--- src/rtl/mmss_timer.sv ---
// MM:SS stopwatch/countdown timer with run/pause/clear control and a done flag,
// driving a 4-digit multiplexed active-low 7-segment display.
module mmss_timer #(
  parameter int unsigned CLK_HZ      = 100_000_000,
  parameter int unsigned SCAN_HZ     = 1000,
  parameter int unsigned LIMIT_MIN   = 0,
  parameter int unsigned LIMIT_SEC   = 59,
  parameter int unsigned AUTO_RELOAD = 0
) (
  input  logic        clk,
  input  logic        btnC,
  input  logic        start_stop,
  input  logic        clear,
  input  logic        mode,
  output logic [3:0]  segEn,
  output logic [6:0]  seg,
  output logic        dp,
  output logic [15:0] count_bcd,
  output logic        running,
  output logic        done
);

  localparam int unsigned SCAN_DIV_RAW = CLK_HZ / (4 * SCAN_HZ);
  localparam int unsigned SCAN_DIV     = (SCAN_DIV_RAW == 0) ? 1 : SCAN_DIV_RAW;
  localparam int unsigned PSC_W        = (CLK_HZ > 1) ? $clog2(CLK_HZ) : 1;
  localparam int unsigned SCAN_W       = (SCAN_DIV > 1) ? $clog2(SCAN_DIV) : 1;

  localparam logic [PSC_W-1:0]  PSC_MAX  = PSC_W'(CLK_HZ - 1);
  localparam logic [SCAN_W-1:0] SCAN_MAX = SCAN_W'(SCAN_DIV - 1);
  localparam logic [15:0] LIMIT_BCD = {4'(LIMIT_MIN / 10), 4'(LIMIT_MIN % 10),
                                       4'(LIMIT_SEC / 10), 4'(LIMIT_SEC % 10)};

  typedef enum logic [1:0] {
    ST_IDLE  = 2'd0,
    ST_RUN   = 2'd1,
    ST_PAUSE = 2'd2,
    ST_DONE  = 2'd3
  } state_e;

  // BCD increment: seconds ones 0..9, seconds tens 0..5, minutes 00..99.
  function automatic logic [15:0] bcd_inc(input logic [15:0] c);
    logic [15:0] r;
    r = c;
    if (c[3:0] != 4'd9) begin
      r[3:0] = c[3:0] + 4'd1;
    end else begin
      r[3:0] = 4'd0;
      if (c[7:4] != 4'd5) begin
        r[7:4] = c[7:4] + 4'd1;
      end else begin
        r[7:4] = 4'd0;
        if (c[11:8] != 4'd9) begin
          r[11:8] = c[11:8] + 4'd1;
        end else begin
          r[11:8]  = 4'd0;
          r[15:12] = (c[15:12] != 4'd9) ? c[15:12] + 4'd1 : 4'd0;
        end
      end
    end
    return r;
  endfunction

  function automatic logic [15:0] bcd_dec(input logic [15:0] c);
    logic [15:0] r;
    r = c;
    if (c[3:0] != 4'd0) begin
      r[3:0] = c[3:0] - 4'd1;
    end else begin
      r[3:0] = 4'd9;
      if (c[7:4] != 4'd0) begin
        r[7:4] = c[7:4] - 4'd1;
      end else begin
        r[7:4] = 4'd5;
        if (c[11:8] != 4'd0) begin
          r[11:8] = c[11:8] - 4'd1;
        end else begin
          r[11:8]  = 4'd9;
          r[15:12] = (c[15:12] != 4'd0) ? c[15:12] - 4'd1 : 4'd9;
        end
      end
    end
    return r;
  endfunction

  // Active-low {g,f,e,d,c,b,a}; non-BCD codes blank the digit.
  function automatic logic [6:0] seg_decode(input logic [3:0] d);
    logic [6:0] s;
    case (d)
      4'd0:    s = 7'h40;
      4'd1:    s = 7'h79;
      4'd2:    s = 7'h24;
      4'd3:    s = 7'h30;
      4'd4:    s = 7'h19;
      4'd5:    s = 7'h12;
      4'd6:    s = 7'h02;
      4'd7:    s = 7'h78;
      4'd8:    s = 7'h00;
      4'd9:    s = 7'h10;
      default: s = 7'h7F;
    endcase
    return s;
  endfunction

  state_e            state_q, state_d;
  logic              mode_q, mode_d;
  logic [15:0]       count_q, count_d;
  logic [PSC_W-1:0]  psc_q, psc_d;
  logic              done_q, done_d;
  logic              running_q, running_d;
  logic [SCAN_W-1:0] scan_cnt_q, scan_cnt_d;
  logic [1:0]        idx_q, idx_d;
  logic [3:0]        seg_en_q, seg_en_d;
  logic [6:0]        seg_q, seg_d;
  logic              dp_q, dp_d;

  logic [15:0] start_c, term_c, step_c;
  logic [3:0]  digit_c;

  assign start_c = mode_q ? LIMIT_BCD : 16'h0000;
  assign term_c  = mode_q ? 16'h0000 : LIMIT_BCD;
  assign step_c  = mode_q ? bcd_dec(count_q) : bcd_inc(count_q);

  // Control FSM, prescaler and count; clear outranks start_stop, which outranks a tick.
  always_comb begin
    state_d = state_q;
    mode_d  = mode_q;
    count_d = count_q;
    psc_d   = psc_q;
    done_d  = done_q;
    if (clear) begin
      state_d = ST_IDLE;
      count_d = start_c;
      psc_d   = '0;
      done_d  = 1'b0;
    end else begin
      case (state_q)
        ST_IDLE: begin
          mode_d  = mode;
          count_d = mode ? LIMIT_BCD : 16'h0000;
          done_d  = 1'b0;
          if (start_stop) begin
            state_d = ST_RUN;
            psc_d   = '0;
          end
        end
        ST_RUN: begin
          done_d = 1'b0;
          if (start_stop) begin
            state_d = ST_PAUSE;
          end else if (psc_q == PSC_MAX) begin
            psc_d = '0;
            if (count_q == term_c) begin
              count_d = start_c;
            end else begin
              count_d = step_c;
              if (step_c == term_c) begin
                done_d = 1'b1;
                if (AUTO_RELOAD == 0) state_d = ST_DONE;
              end
            end
          end else begin
            psc_d = psc_q + PSC_W'(1);
          end
        end
        ST_PAUSE: begin
          if (start_stop) state_d = ST_RUN;
        end
        ST_DONE: begin
          done_d = 1'b1;
        end
        default: state_d = ST_IDLE;
      endcase
    end
    running_d = (state_d == ST_RUN);
  end

  always_comb begin
    case (idx_q)
      2'd0:    digit_c = count_q[3:0];
      2'd1:    digit_c = count_q[7:4];
      2'd2:    digit_c = count_q[11:8];
      default: digit_c = count_q[15:12];
    endcase
  end

  // Display scan: enables, segments and colon all load on the same edge.
  always_comb begin
    scan_cnt_d = (scan_cnt_q == SCAN_MAX) ? '0 : scan_cnt_q + SCAN_W'(1);
    idx_d      = (scan_cnt_q == SCAN_MAX) ? idx_q + 2'd1 : idx_q;
    seg_en_d   = ~(4'b0001 << idx_q);
    seg_d      = seg_decode(digit_c);
    dp_d       = (idx_q != 2'd2);
  end

  always_ff @(posedge clk or posedge btnC) begin
    if (btnC) begin
      state_q    <= ST_IDLE;
      mode_q     <= 1'b0;
      count_q    <= 16'h0000;
      psc_q      <= '0;
      done_q     <= 1'b0;
      running_q  <= 1'b0;
      scan_cnt_q <= '0;
      idx_q      <= 2'd0;
      seg_en_q   <= 4'b1111;
      seg_q      <= 7'h7F;
      dp_q       <= 1'b1;
    end else begin
      state_q    <= state_d;
      mode_q     <= mode_d;
      count_q    <= count_d;
      psc_q      <= psc_d;
      done_q     <= done_d;
      running_q  <= running_d;
      scan_cnt_q <= scan_cnt_d;
      idx_q      <= idx_d;
      seg_en_q   <= seg_en_d;
      seg_q      <= seg_d;
      dp_q       <= dp_d;
    end
  end

  assign segEn     = seg_en_q;
  assign seg       = seg_q;
  assign dp        = dp_q;
  assign count_bcd = count_q;
  assign running   = running_q;
  assign done      = done_q;

endmodule

--- config.mk ---
export PLATFORM = ihp-sg13g2
export DESIGN_NAME = mmss_timer
export DESIGN_NICKNAME = d
export VERILOG_FILES = /design/src/rtl/mmss_timer.sv
export SDC_FILE = /design/constraint.sdc
export NUM_CORES = 1
export LEC_CHECK = 0
export BUFFER_PORTS_ARGS = -buffer_cell sg13g2_buf_2
export CORE_MARGIN = 22
export CORE_UTILIZATION = 40
export DETAILED_ROUTE_END_ITERATION = 8
export HOLD_SLACK_MARGIN = 0.02
export PLACE_DENSITY = 0.62
export SYNTH_ARGS = -nofsm -noshare
export SYNTH_HDL_FRONTEND = slang
export SYNTH_SLANG_ARGS = --single-unit
--- constraint.sdc ---
create_clock -name clk -period 2.4 [get_ports clk]
set_clock_uncertainty 0.15 [all_clocks]
set_input_delay 0.48 -clock clk [delete_from_list [all_inputs] [get_ports clk]]
set_output_delay 0.48 -clock clk [all_outputs]
set_load 0.03 [all_outputs]
==> results.toml, run 1 <==
[clock_tree]
cts_setup_buffers = 0
cts_sinks = 76
postCtsHoldBufs = 0
clkTransAtPathRegs_ps = 30
clockRootBuffer = "buf_8"
cts_buffer_depth = 2
htreeDepth = 4
cts-resized-gates = 0
cts_tree = "done"
cts_buffers = 17
clkLatencyLatePin_ps = 290

[final_layout]
layout_common_cells = "83 x o21ai_1, 76 x dfrbpq_1, 59 x buf_1"
postLayoutCoreUtil = 0.453
stdcell_area_um2 = 9960
drive_above_1_share = 0.0898
nNetsFinal = 671
final_common_cell = "o21ai_1"
area_growth_pct = 11.1
antenna_cells = 0
finalNonFillerCells = 668
fill_cells = 1365

[floorplan]
dieArea_um2 = 37500
io_pins = 35
core_um2 = 22000
dieWidth_um = 194
nWellTaps = 0
die_h_um = 194
row_count = 39
start_util = 0.407

[global_routing]
overflow = 0
grt_first_pass_wirelength_um = 28100
grt_max_degree = 17
gr-usage-all-layers = 0.0648
first_global_vias = 4547
antenna_found_initial = 0

[synth]
synth_xor_area_frac = 0.0356
syn-cell-area_um2 = 8970
yosys.area.top_type_share = 0.415
synth_area_per_cell_um2 = 14.7
ys_ff_latch = 76
synth_nets = 615
yosysSeqAreaShare = 0.415
synth_compound_area_frac = 0.141
synth_cell_types = 35
synthSimpleGateAreaFrac = 0.293
yosys.area.top_type = "dfrbpq_1"
yosysWarnings = 1
synth_comb_area_leader = "simple AND/OR/NAND/NOR gates"
synth_area_leaders = "dfrbpq_1 42%, o21ai_1 8.4%, nor2_1 4.3%"
postSynthCellCount = 610
synthMuxAreaShare = 0.0393

[sta]
fin_crit_ps = 2030
rsz0062_at_grt = "false"
hold_slack_ps = 128
setup_violations = 0
setup_tns_ps = 0
max_slew_margin = 0.866
period_share = 0.844
drv_fanout = 1
tightest_slew_ps = 337
slew_viol_final = 0
max_freq_mhz = 494
hold_viol = 0

[route]
routed_wl_um = 17200
vias = 4474
wl_per_cell_um = 25.7
drt_iter0_markers = 253
ant_nets = 0
firstDrtPassIters = 4
via_per_inst = 6.70
drc = 0

[place]
io_buffer_count = 34
dpl.cell_count = 647
place_congestion = 0.492
hpwl_um = 13000
place_area_um2 = 9190

[critical_path]
start_kind = "flop"
crit_arrival_ps = 2050
path_max_fanout = 8
cp.required_ps = 2430
end_kind = "flop"
critPathKind = "flop to flop"

[hold_path]
hp-class = "flop to flop"

[power_and_ir_drop]
p_per_area_nw_per_um2 = 369
ir_drop_mv = 5.39
p_leak_nw = 796

[run]
drv_cap = 0

[status]
violations = "fanout limit"
status = "finished with violations"
[critical path: stages, from the launching register on]
cell	delay, ps
dfrbpq_1	210
buf_1	190
buf_1	180
and2_1	140
and3_1	150
mux2_1	170
a21oi_1	160
nand3_1	140
nor4_2	250
a21o_1	160
[per-stage QoR]
step	total power [mW]	setup slack [ps]
after floorplan	2.16	241
after global placement	2.26	412
after detailed placement	2.27	376
after CTS	3.70	364
after global routing	3.81	238
final	3.68	374
[synth_stat cells]
library cell and number:
nor2_2 2, xor2_1 9, xnor2_1 13, or2_1 7, nor2b_1 21, inv_1 29, buf_8 1, nand2b_1 23
or4_1 10, a21oi_1 28, and3_1 5, a21oi_2 1, nor4_2 4, buf_16 1, nor2_1 53, buf_2 11
nand4_1 21, a22oi_1 5, nor3_2 1, a21o_1 9, buf_1 39, o21ai_1 83, dfrbpq_1 76, nor4_1 9
a221oi_1 5, mux2_1 11, or3_1 3, mux4_1 4, buf_4 5, nand2_1 48, nand3_1 26, and4_1 9
nor3_1 22, nand3b_1 6, and2_1 10
[state kept, by name, summed over array words and instances (netlist names)]
register and count:
psc_q 27, state_q 2, done 1, scan_cnt_q 15, running 1, count_bcd 16, idx_q 2, seg 7
segEn 3, dp 1, mode_q 1
[per-layer routing]
metal	vias up	GRT usage	routed length, µm
Metal1	2294	-	-
Metal2	2060	0.158	8310
Metal3	118	0.105	8130
Metal4	2	0.00206	713
Metal5	-	0	5
[cells by family after synthesis]
| logic type | Yosys count |
|---|---|
| buffers and inverters | 86 |
| multiplexers | 15 |
| AO/OA/AOI/OAI | 131 |
| AND/OR/NAND/NOR | 280 |
| flip-flops | 76 |
| XOR/XNOR | 22 |
[path summary, 6_finish.rpt]
| check | slack, ps | depth (start not counted) | from | end |
|---|---|---|---|---|
| min in group asynchronous | 490 | 3 | btnC | segEn[1] |
| max in group asynchronous | 1240 | 4 | btnC | count_bcd[2] |
| hold reg to reg | 130 | 1 | scan_cnt_q[2] | scan_cnt_q[2] |
| setup / recovery | 370 | 9 | count_bcd[0] | done |
| hold / removal | 130 | 1 | scan_cnt_q[2] | scan_cnt_q[2] |
| setup reg to reg | 370 | 9 | count_bcd[0] | done |
[area by class of cell]
type                    instances  area [µm²]  share of cell area
inverters                      29         158              0.0158
flip-flops and latches         76        3720               0.374
clock inverters                 4        21.8             0.00219
repair buffers                 94         746              0.0749
multi-input cells             448        4560               0.458
clock buffers                  17         749              0.0752
[where the power goes]
group          switching (mW)  internal, mW  total (mW)
logic                   0.291         0.173       0.464
clock network           0.420          1.00        1.42
registers              0.0241          1.77        1.79
Note: power is estimated with default switching activity, not from simulation.
==> run 2: changes to the inputs <==
--- a/config.mk
+++ b/config.mk
@@ -10,7 +10,7 @@
 export CORE_UTILIZATION = 40
 export DETAILED_ROUTE_END_ITERATION = 8
 export HOLD_SLACK_MARGIN = 0.02
-export PLACE_DENSITY = 0.62
+export PLACE_DENSITY = 0.64
 export SYNTH_ARGS = -nofsm -noshare
 export SYNTH_HDL_FRONTEND = slang
 export SYNTH_SLANG_ARGS = --single-unit
==> constraint.sdc (replaced) <==
create_clock -name clk -period 1.7 [get_ports clk]
set_clock_uncertainty 0.15 [all_clocks]
set_input_delay 0.34 -clock clk [delete_from_list [all_inputs] [get_ports clk]]
set_output_delay 0.34 -clock clk [all_outputs]
set_load 0.03 [all_outputs]
==> run 2 against run 1 <==
The run ends with fanout limit, setup timing unresolved. Sequential power is 41% higher. Critical path depth stayed put. Hold slack worse by 63 ps. Cell area is 14% higher. Clock power is 49% higher. Combinational power is 75% higher. Sequential cell count stayed put. Total power is 48% higher. Non-clock buffer count is 127 higher. Die area stayed put. Via count is 12% higher. Setup slack worse by 470 ps.
==> results.toml, run 2 (same netlist as run 1, synthesis figures left out) <==
[status]
status = "finished with violations"
violations = "fanout limit, setup timing"

[floorplan]
dieWidth_um = 194
row_count = 39
start_util = 0.407
core_um2 = 22000
io_pins = 35
die_h_um = 194
nWellTaps = 0
dieArea_um2 = 37500

[final_layout]
largest_reg_flops = 27
final_common_cell = "buf_1"
area_growth_pct = 26.8
top_register = "psc_q"
layout_common_cells = "162 x buf_1, 83 x o21ai_1, 71 x dfrbpq_1"
finalNonFillerCells = 806
antenna_cells = 0
drive_above_1_share = 0.154
nNetsFinal = 798

[sta]
rsz0062_at_grt = "true"
fin_ws_ps = -95.4
period_share = 1.06
drv_fanout = 1
fin_crit_ps = 1800
tightest_slew_ps = 409
max_slew_margin = 0.837
max_freq_mhz = 557
setup_violations = 5
hold_viol = 0
slew_viol_final = 0

[critical_path]
path_max_fanout = 4
cp.required_ps = 1730
critPathKind = "flop to flop"
end_kind = "flop"
crit_arrival_ps = 1820
start_kind = "flop"

[clock_tree]
cts_buffers = 17
clkTransAtPathRegs_ps = 30
cts_buffer_depth = 2
cts_tree = "done"
htreeDepth = 4
clockRootBuffer = "buf_8"
clkLatencyLatePin_ps = 290
cts_sinks = 76

[route]
ant_nets = 0
routed_wl_um = 19000
wl_per_cell_um = 23.6
via_per_inst = 6.22
firstDrtPassIters = 4
vias = 5017
drc = 0
drt_iter0_markers = 349

[place]
io_buffer_count = 34
hpwl_um = 14400
dpl.cell_count = 757
dp_worst_setup_slack_ps = -130
place_congestion = 0.487

[global_routing]
antenna_found_initial = 0
grt_first_pass_wirelength_um = 29600
gr-usage-all-layers = 0.0677
overflow = 0
grt_max_degree = 17
first_global_vias = 4819

[run]
drv_cap = 0

[power_and_ir_drop]
ir_drop_mv = 9.95
p_leak_nw = 731
p_per_area_nw_per_um2 = 479

[hold_path]
hp-class = "primary input to flop"
-- run 2: path summary, 6_finish.rpt --
path / depth (start not counted) / end / slack, ps / startpoint
min in group asynchronous: 2 / scan_cnt_q[5] / 140 / btnC
min: 3 / mode_q / 60 / mode
max in group asynchronous: 4 / count_bcd[6] / 800 / btnC
min reg2reg: 1 / scan_cnt_q[1] / 130 / scan_cnt_q[1]
max: 9 / done / -100 / count_bcd[3]
max reg2reg: 9 / done / -100 / count_bcd[3]
-- run 2: report_power, final --
| part | switching [mW] | total, mW | internal [mW] |
|---|---|---|---|
| logic | 0.470 | 0.812 | 0.341 |
| registers | 0.0229 | 2.52 | 2.50 |
| clock network | 0.626 | 2.11 | 1.49 |
-- run 2: worst max-delay path, cell delays in order, from the launching register on --
cell	delay [ps]
dfrbpq_2	190
buf_2	80
or4_1	270
nor2_2	90
mux2_1	180
a221oi_1	170
nand4_1	160
nor4_2	160
buf_2	130
a21o_1	110
-- run 2: through the flow --
| stage | util | cell area (µm²) | hold WS, ps | power [mW] | setup TNS [ps] |
|---|---|---|---|---|---|
| detailed placement | 0.460 | 10100 | 120 | 3.31 | -372 |
| floorplan | - | 9030 | 107 | 3.05 | -64.2 |
| finish | 0.517 | 11400 | 64.8 | 5.45 | -245 |
| CTS | 0.503 | 11100 | 59.9 | 5.44 | -222 |
| global route | 0.517 | 11400 | 56.1 | 5.62 | -1520 |
| global placement | 0.460 | 10100 | 119 | 3.29 | -176 |
-- run 2: routing by layer --
layer / GRT usage / vias to the layer above / routed length, µm
Metal1: - / 2568 / -
Metal4: 0.00109 / 4 / 829
Metal2: 0.178 / 2265 / 10300
Metal5: 0 / - / 38
Metal3: 0.101 / 180 / 7820
-- run 2: timing repair --
| action | CTS | global route |
|---|---|---|
| gates resized for setup | 5 | 38 |
| setup endpoints to repair | 11 | 27 |
| setup buffers | 7 | 13 |
| pin swaps | 6 | 26 |
| hold buffers | 0 | 0 |
-- run 2: cell type report --
type	instances	area (µm²)
clock buffer	28	829
fill	1274	10600
sequential	76	3730
inverter	29	160
clock inverter	4	21.8
multi-input combinational	448	4700
timing repair buffer	221	1920
==> run 3: changes to the inputs <==
--- a/config.mk
+++ b/config.mk
@@ -5,7 +5,7 @@
 export SDC_FILE = /design/constraint.sdc
 export NUM_CORES = 1
 export LEC_CHECK = 0
-export BUFFER_PORTS_ARGS = -buffer_cell sg13g2_buf_2
+export BUFFER_PORTS_ARGS = -buffer_cell sg13g2_buf_4
 export CORE_MARGIN = 22
 export CORE_UTILIZATION = 40
 export DETAILED_ROUTE_END_ITERATION = 8
==> run 3 against run 2 <==
The flow still finishes with violations (fanout limit, setup timing). Clock power barely moved. Sequential cell count did not move. Critical path depth did not move. Cell area barely moved. Maximum frequency fell by 3.2%. Setup slack got worse by 59 ps. Total power fell by 0.17%. Combinational power fell by 2%. Non-clock buffer count fell by 11. Cell count fell by 1.4%. First-iteration DRC count fell by 11%. Critical endpoint is now state_q[1]. Largest cell class unchanged.
==> results.toml, run 3 (same netlist as run 1, synthesis figures left out) <==
[sta]
max_freq_mhz = 539
period_share = 1.09
hold_viol = 0
fin_ws_ps = -154
rsz0062_at_grt = "true"
fin_crit_ps = 1850
drv_fanout = 1
slew_viol_final = 0
max_slew_margin = 0.866
tightest_slew_ps = 336
setup_violations = 3

[route]
firstDrtPassIters = 5
drc = 0
vias = 4912
wl_per_cell_um = 23.7
drt_iter0_markers = 309
via_per_inst = 6.18
routed_wl_um = 18900
ant_nets = 0

[critical_path]
cp.required_ps = 1720
cpLargestDelayFamily = "simple AND/OR/NAND/NOR gates"
critical_path.most_common_cell = "nor4_2"
crit_buf_inv = 2
end_kind = "flop"
crit_arrival_ps = 1870
path_max_fanout = 4
max_stage_delay_ps = 240
worst_path_max_delay_cell = "or4_1"
critPathKind = "flop to flop"
path_cells = "buf_1, or4_1, nor4_2, mux2_1, a221oi_1, nand3_1, nor4_2, buf_2, a21o_1"
start_kind = "flop"

[floorplan]
nWellTaps = 0
die_h_um = 194
row_count = 39
io_pins = 35
start_util = 0.407
dieWidth_um = 194
dieArea_um2 = 37500
core_um2 = 22000

[hold_path]
hp-class = "primary input to flop"

[global_routing]
overflow = 0
grt_first_pass_wirelength_um = 29800
first_global_vias = 4752
grt_max_degree = 17
antenna_found_initial = 0
gr-usage-all-layers = 0.0681

[power_and_ir_drop]
combPwrFrac = 0.147
internal-power_mw = 4.33
p_total_mw = 5.44
ir_drop_mv = 19.1
p_clk_frac = 0.389
p_leak_nw = 736
p_sw_mw = 1.11
seqPwrFrac = 0.464
swShare = 0.204
p_per_area_nw_per_um2 = 479

[clock_tree]
htreeDepth = 4
clkLatencyLatePin_ps = 300
cts_buffer_depth = 2
cts_buffers = 17
clkTransAtPathRegs_ps = 30
cts_tree = "done"
cts_sinks = 76
clockRootBuffer = "buf_8"

[status]
violations = "fanout limit, setup timing"
status = "finished with violations"

[final_layout]
area_growth_pct = 26.7
drive_above_1_share = 0.135
top_register = "psc_q"
stdcell_area_um2 = 11400
largest_reg_flops = 27
postLayoutCoreUtil = 0.516
layout_common_cells = "162 x buf_1, 83 x o21ai_1, 72 x dfrbpq_1"
nNetsFinal = 787
antenna_cells = 0
final_common_cell = "buf_1"

[place]
dp_worst_setup_slack_ps = -124
hpwl_um = 14200
place_congestion = 0.474
io_buffer_count = 34
place_area_um2 = 10200

[run]
drv_cap = 0
-- run 3: power by group through the flow --
stage | clock, mW | combinational (mW) | sequential, mW
5_1_grt | 2.23 | 0.864 | 2.53
3_5_place_dp | 0 | 0.761 | 2.54
4_1_cts | 2.15 | 0.770 | 2.52
6_report | 2.12 | 0.798 | 2.52
3_3_place_gp | 0 | 0.745 | 2.54
2_1_floorplan | 0 | 0.485 | 2.57
-- run 3: final timing paths --
path	from	end	slack (ps)	cells past startpoint
setup / recovery	count_bcd[7]	state_q[1]	-150	9
hold / removal	clear	state_q[0]	60	2
setup reg to reg	count_bcd[7]	state_q[1]	-150	9
hold reg to reg	scan_cnt_q[2]	scan_cnt_q[2]	130	1
max in group asynchronous	btnC	segEn[0]	750	4
min in group asynchronous	btnC	scan_cnt_q[2]	150	2
-- run 3: cell type report --
class / instances / area [µm²]
Timing Repair Buffer: 210 / 1950
Clock buffer: 28 / 829
Inverter: 29 / 160
Fill cell: 1267 / 10600
Multi-Input combinational cell: 448 / 4680
Sequential cell: 76 / 3730
Clock inverter: 4 / 21.8
-- run 3: per-layer routing --
metal / vias to the layer above / track usage / wire [µm]
Metal3: 150 / 0.100 / 7730
Metal4: 0 / 0.000607 / 824
Metal1: 2539 / - / -
Metal2: 2223 / 0.181 / 10300
Metal5: - / 0 / 0
-- run 3: repair_timing --
| item | 4_1_cts | 5_1_grt |
|---|---|---|
| cloned | 0 | 0 |
| pin swaps | 10 | 29 |
| resized for setup | 5 | 22 |
| hold buffers | 0 | 0 |
| setup endpoints to repair | 3 | 21 |
| setup buffers | 8 | 16 |
-- run 3: metrics by stage --
stage | hold slack [ps] | setup TNS (ps) | cells
3_5_place_dp | 121 | -321 | 746
3_3_place_gp | 118 | -140 | 746
5_1_grt | 62.8 | -1700 | 795
6_report | 61.5 | -420 | 795
4_1_cts | 43.9 | -296 | 785
2_1_floorplan | 107 | -64.2 | 610
-- run 3: worst reg2reg max path, stage by stage, from the launching register on --
cell and delay (ps):
dfrbpq_2 190, buf_1 60, or4_1 240, nor4_2 170, mux2_1 190, a221oi_1 200, nand3_1 130, nor4_2 150
buf_2 140, a21o_1 110
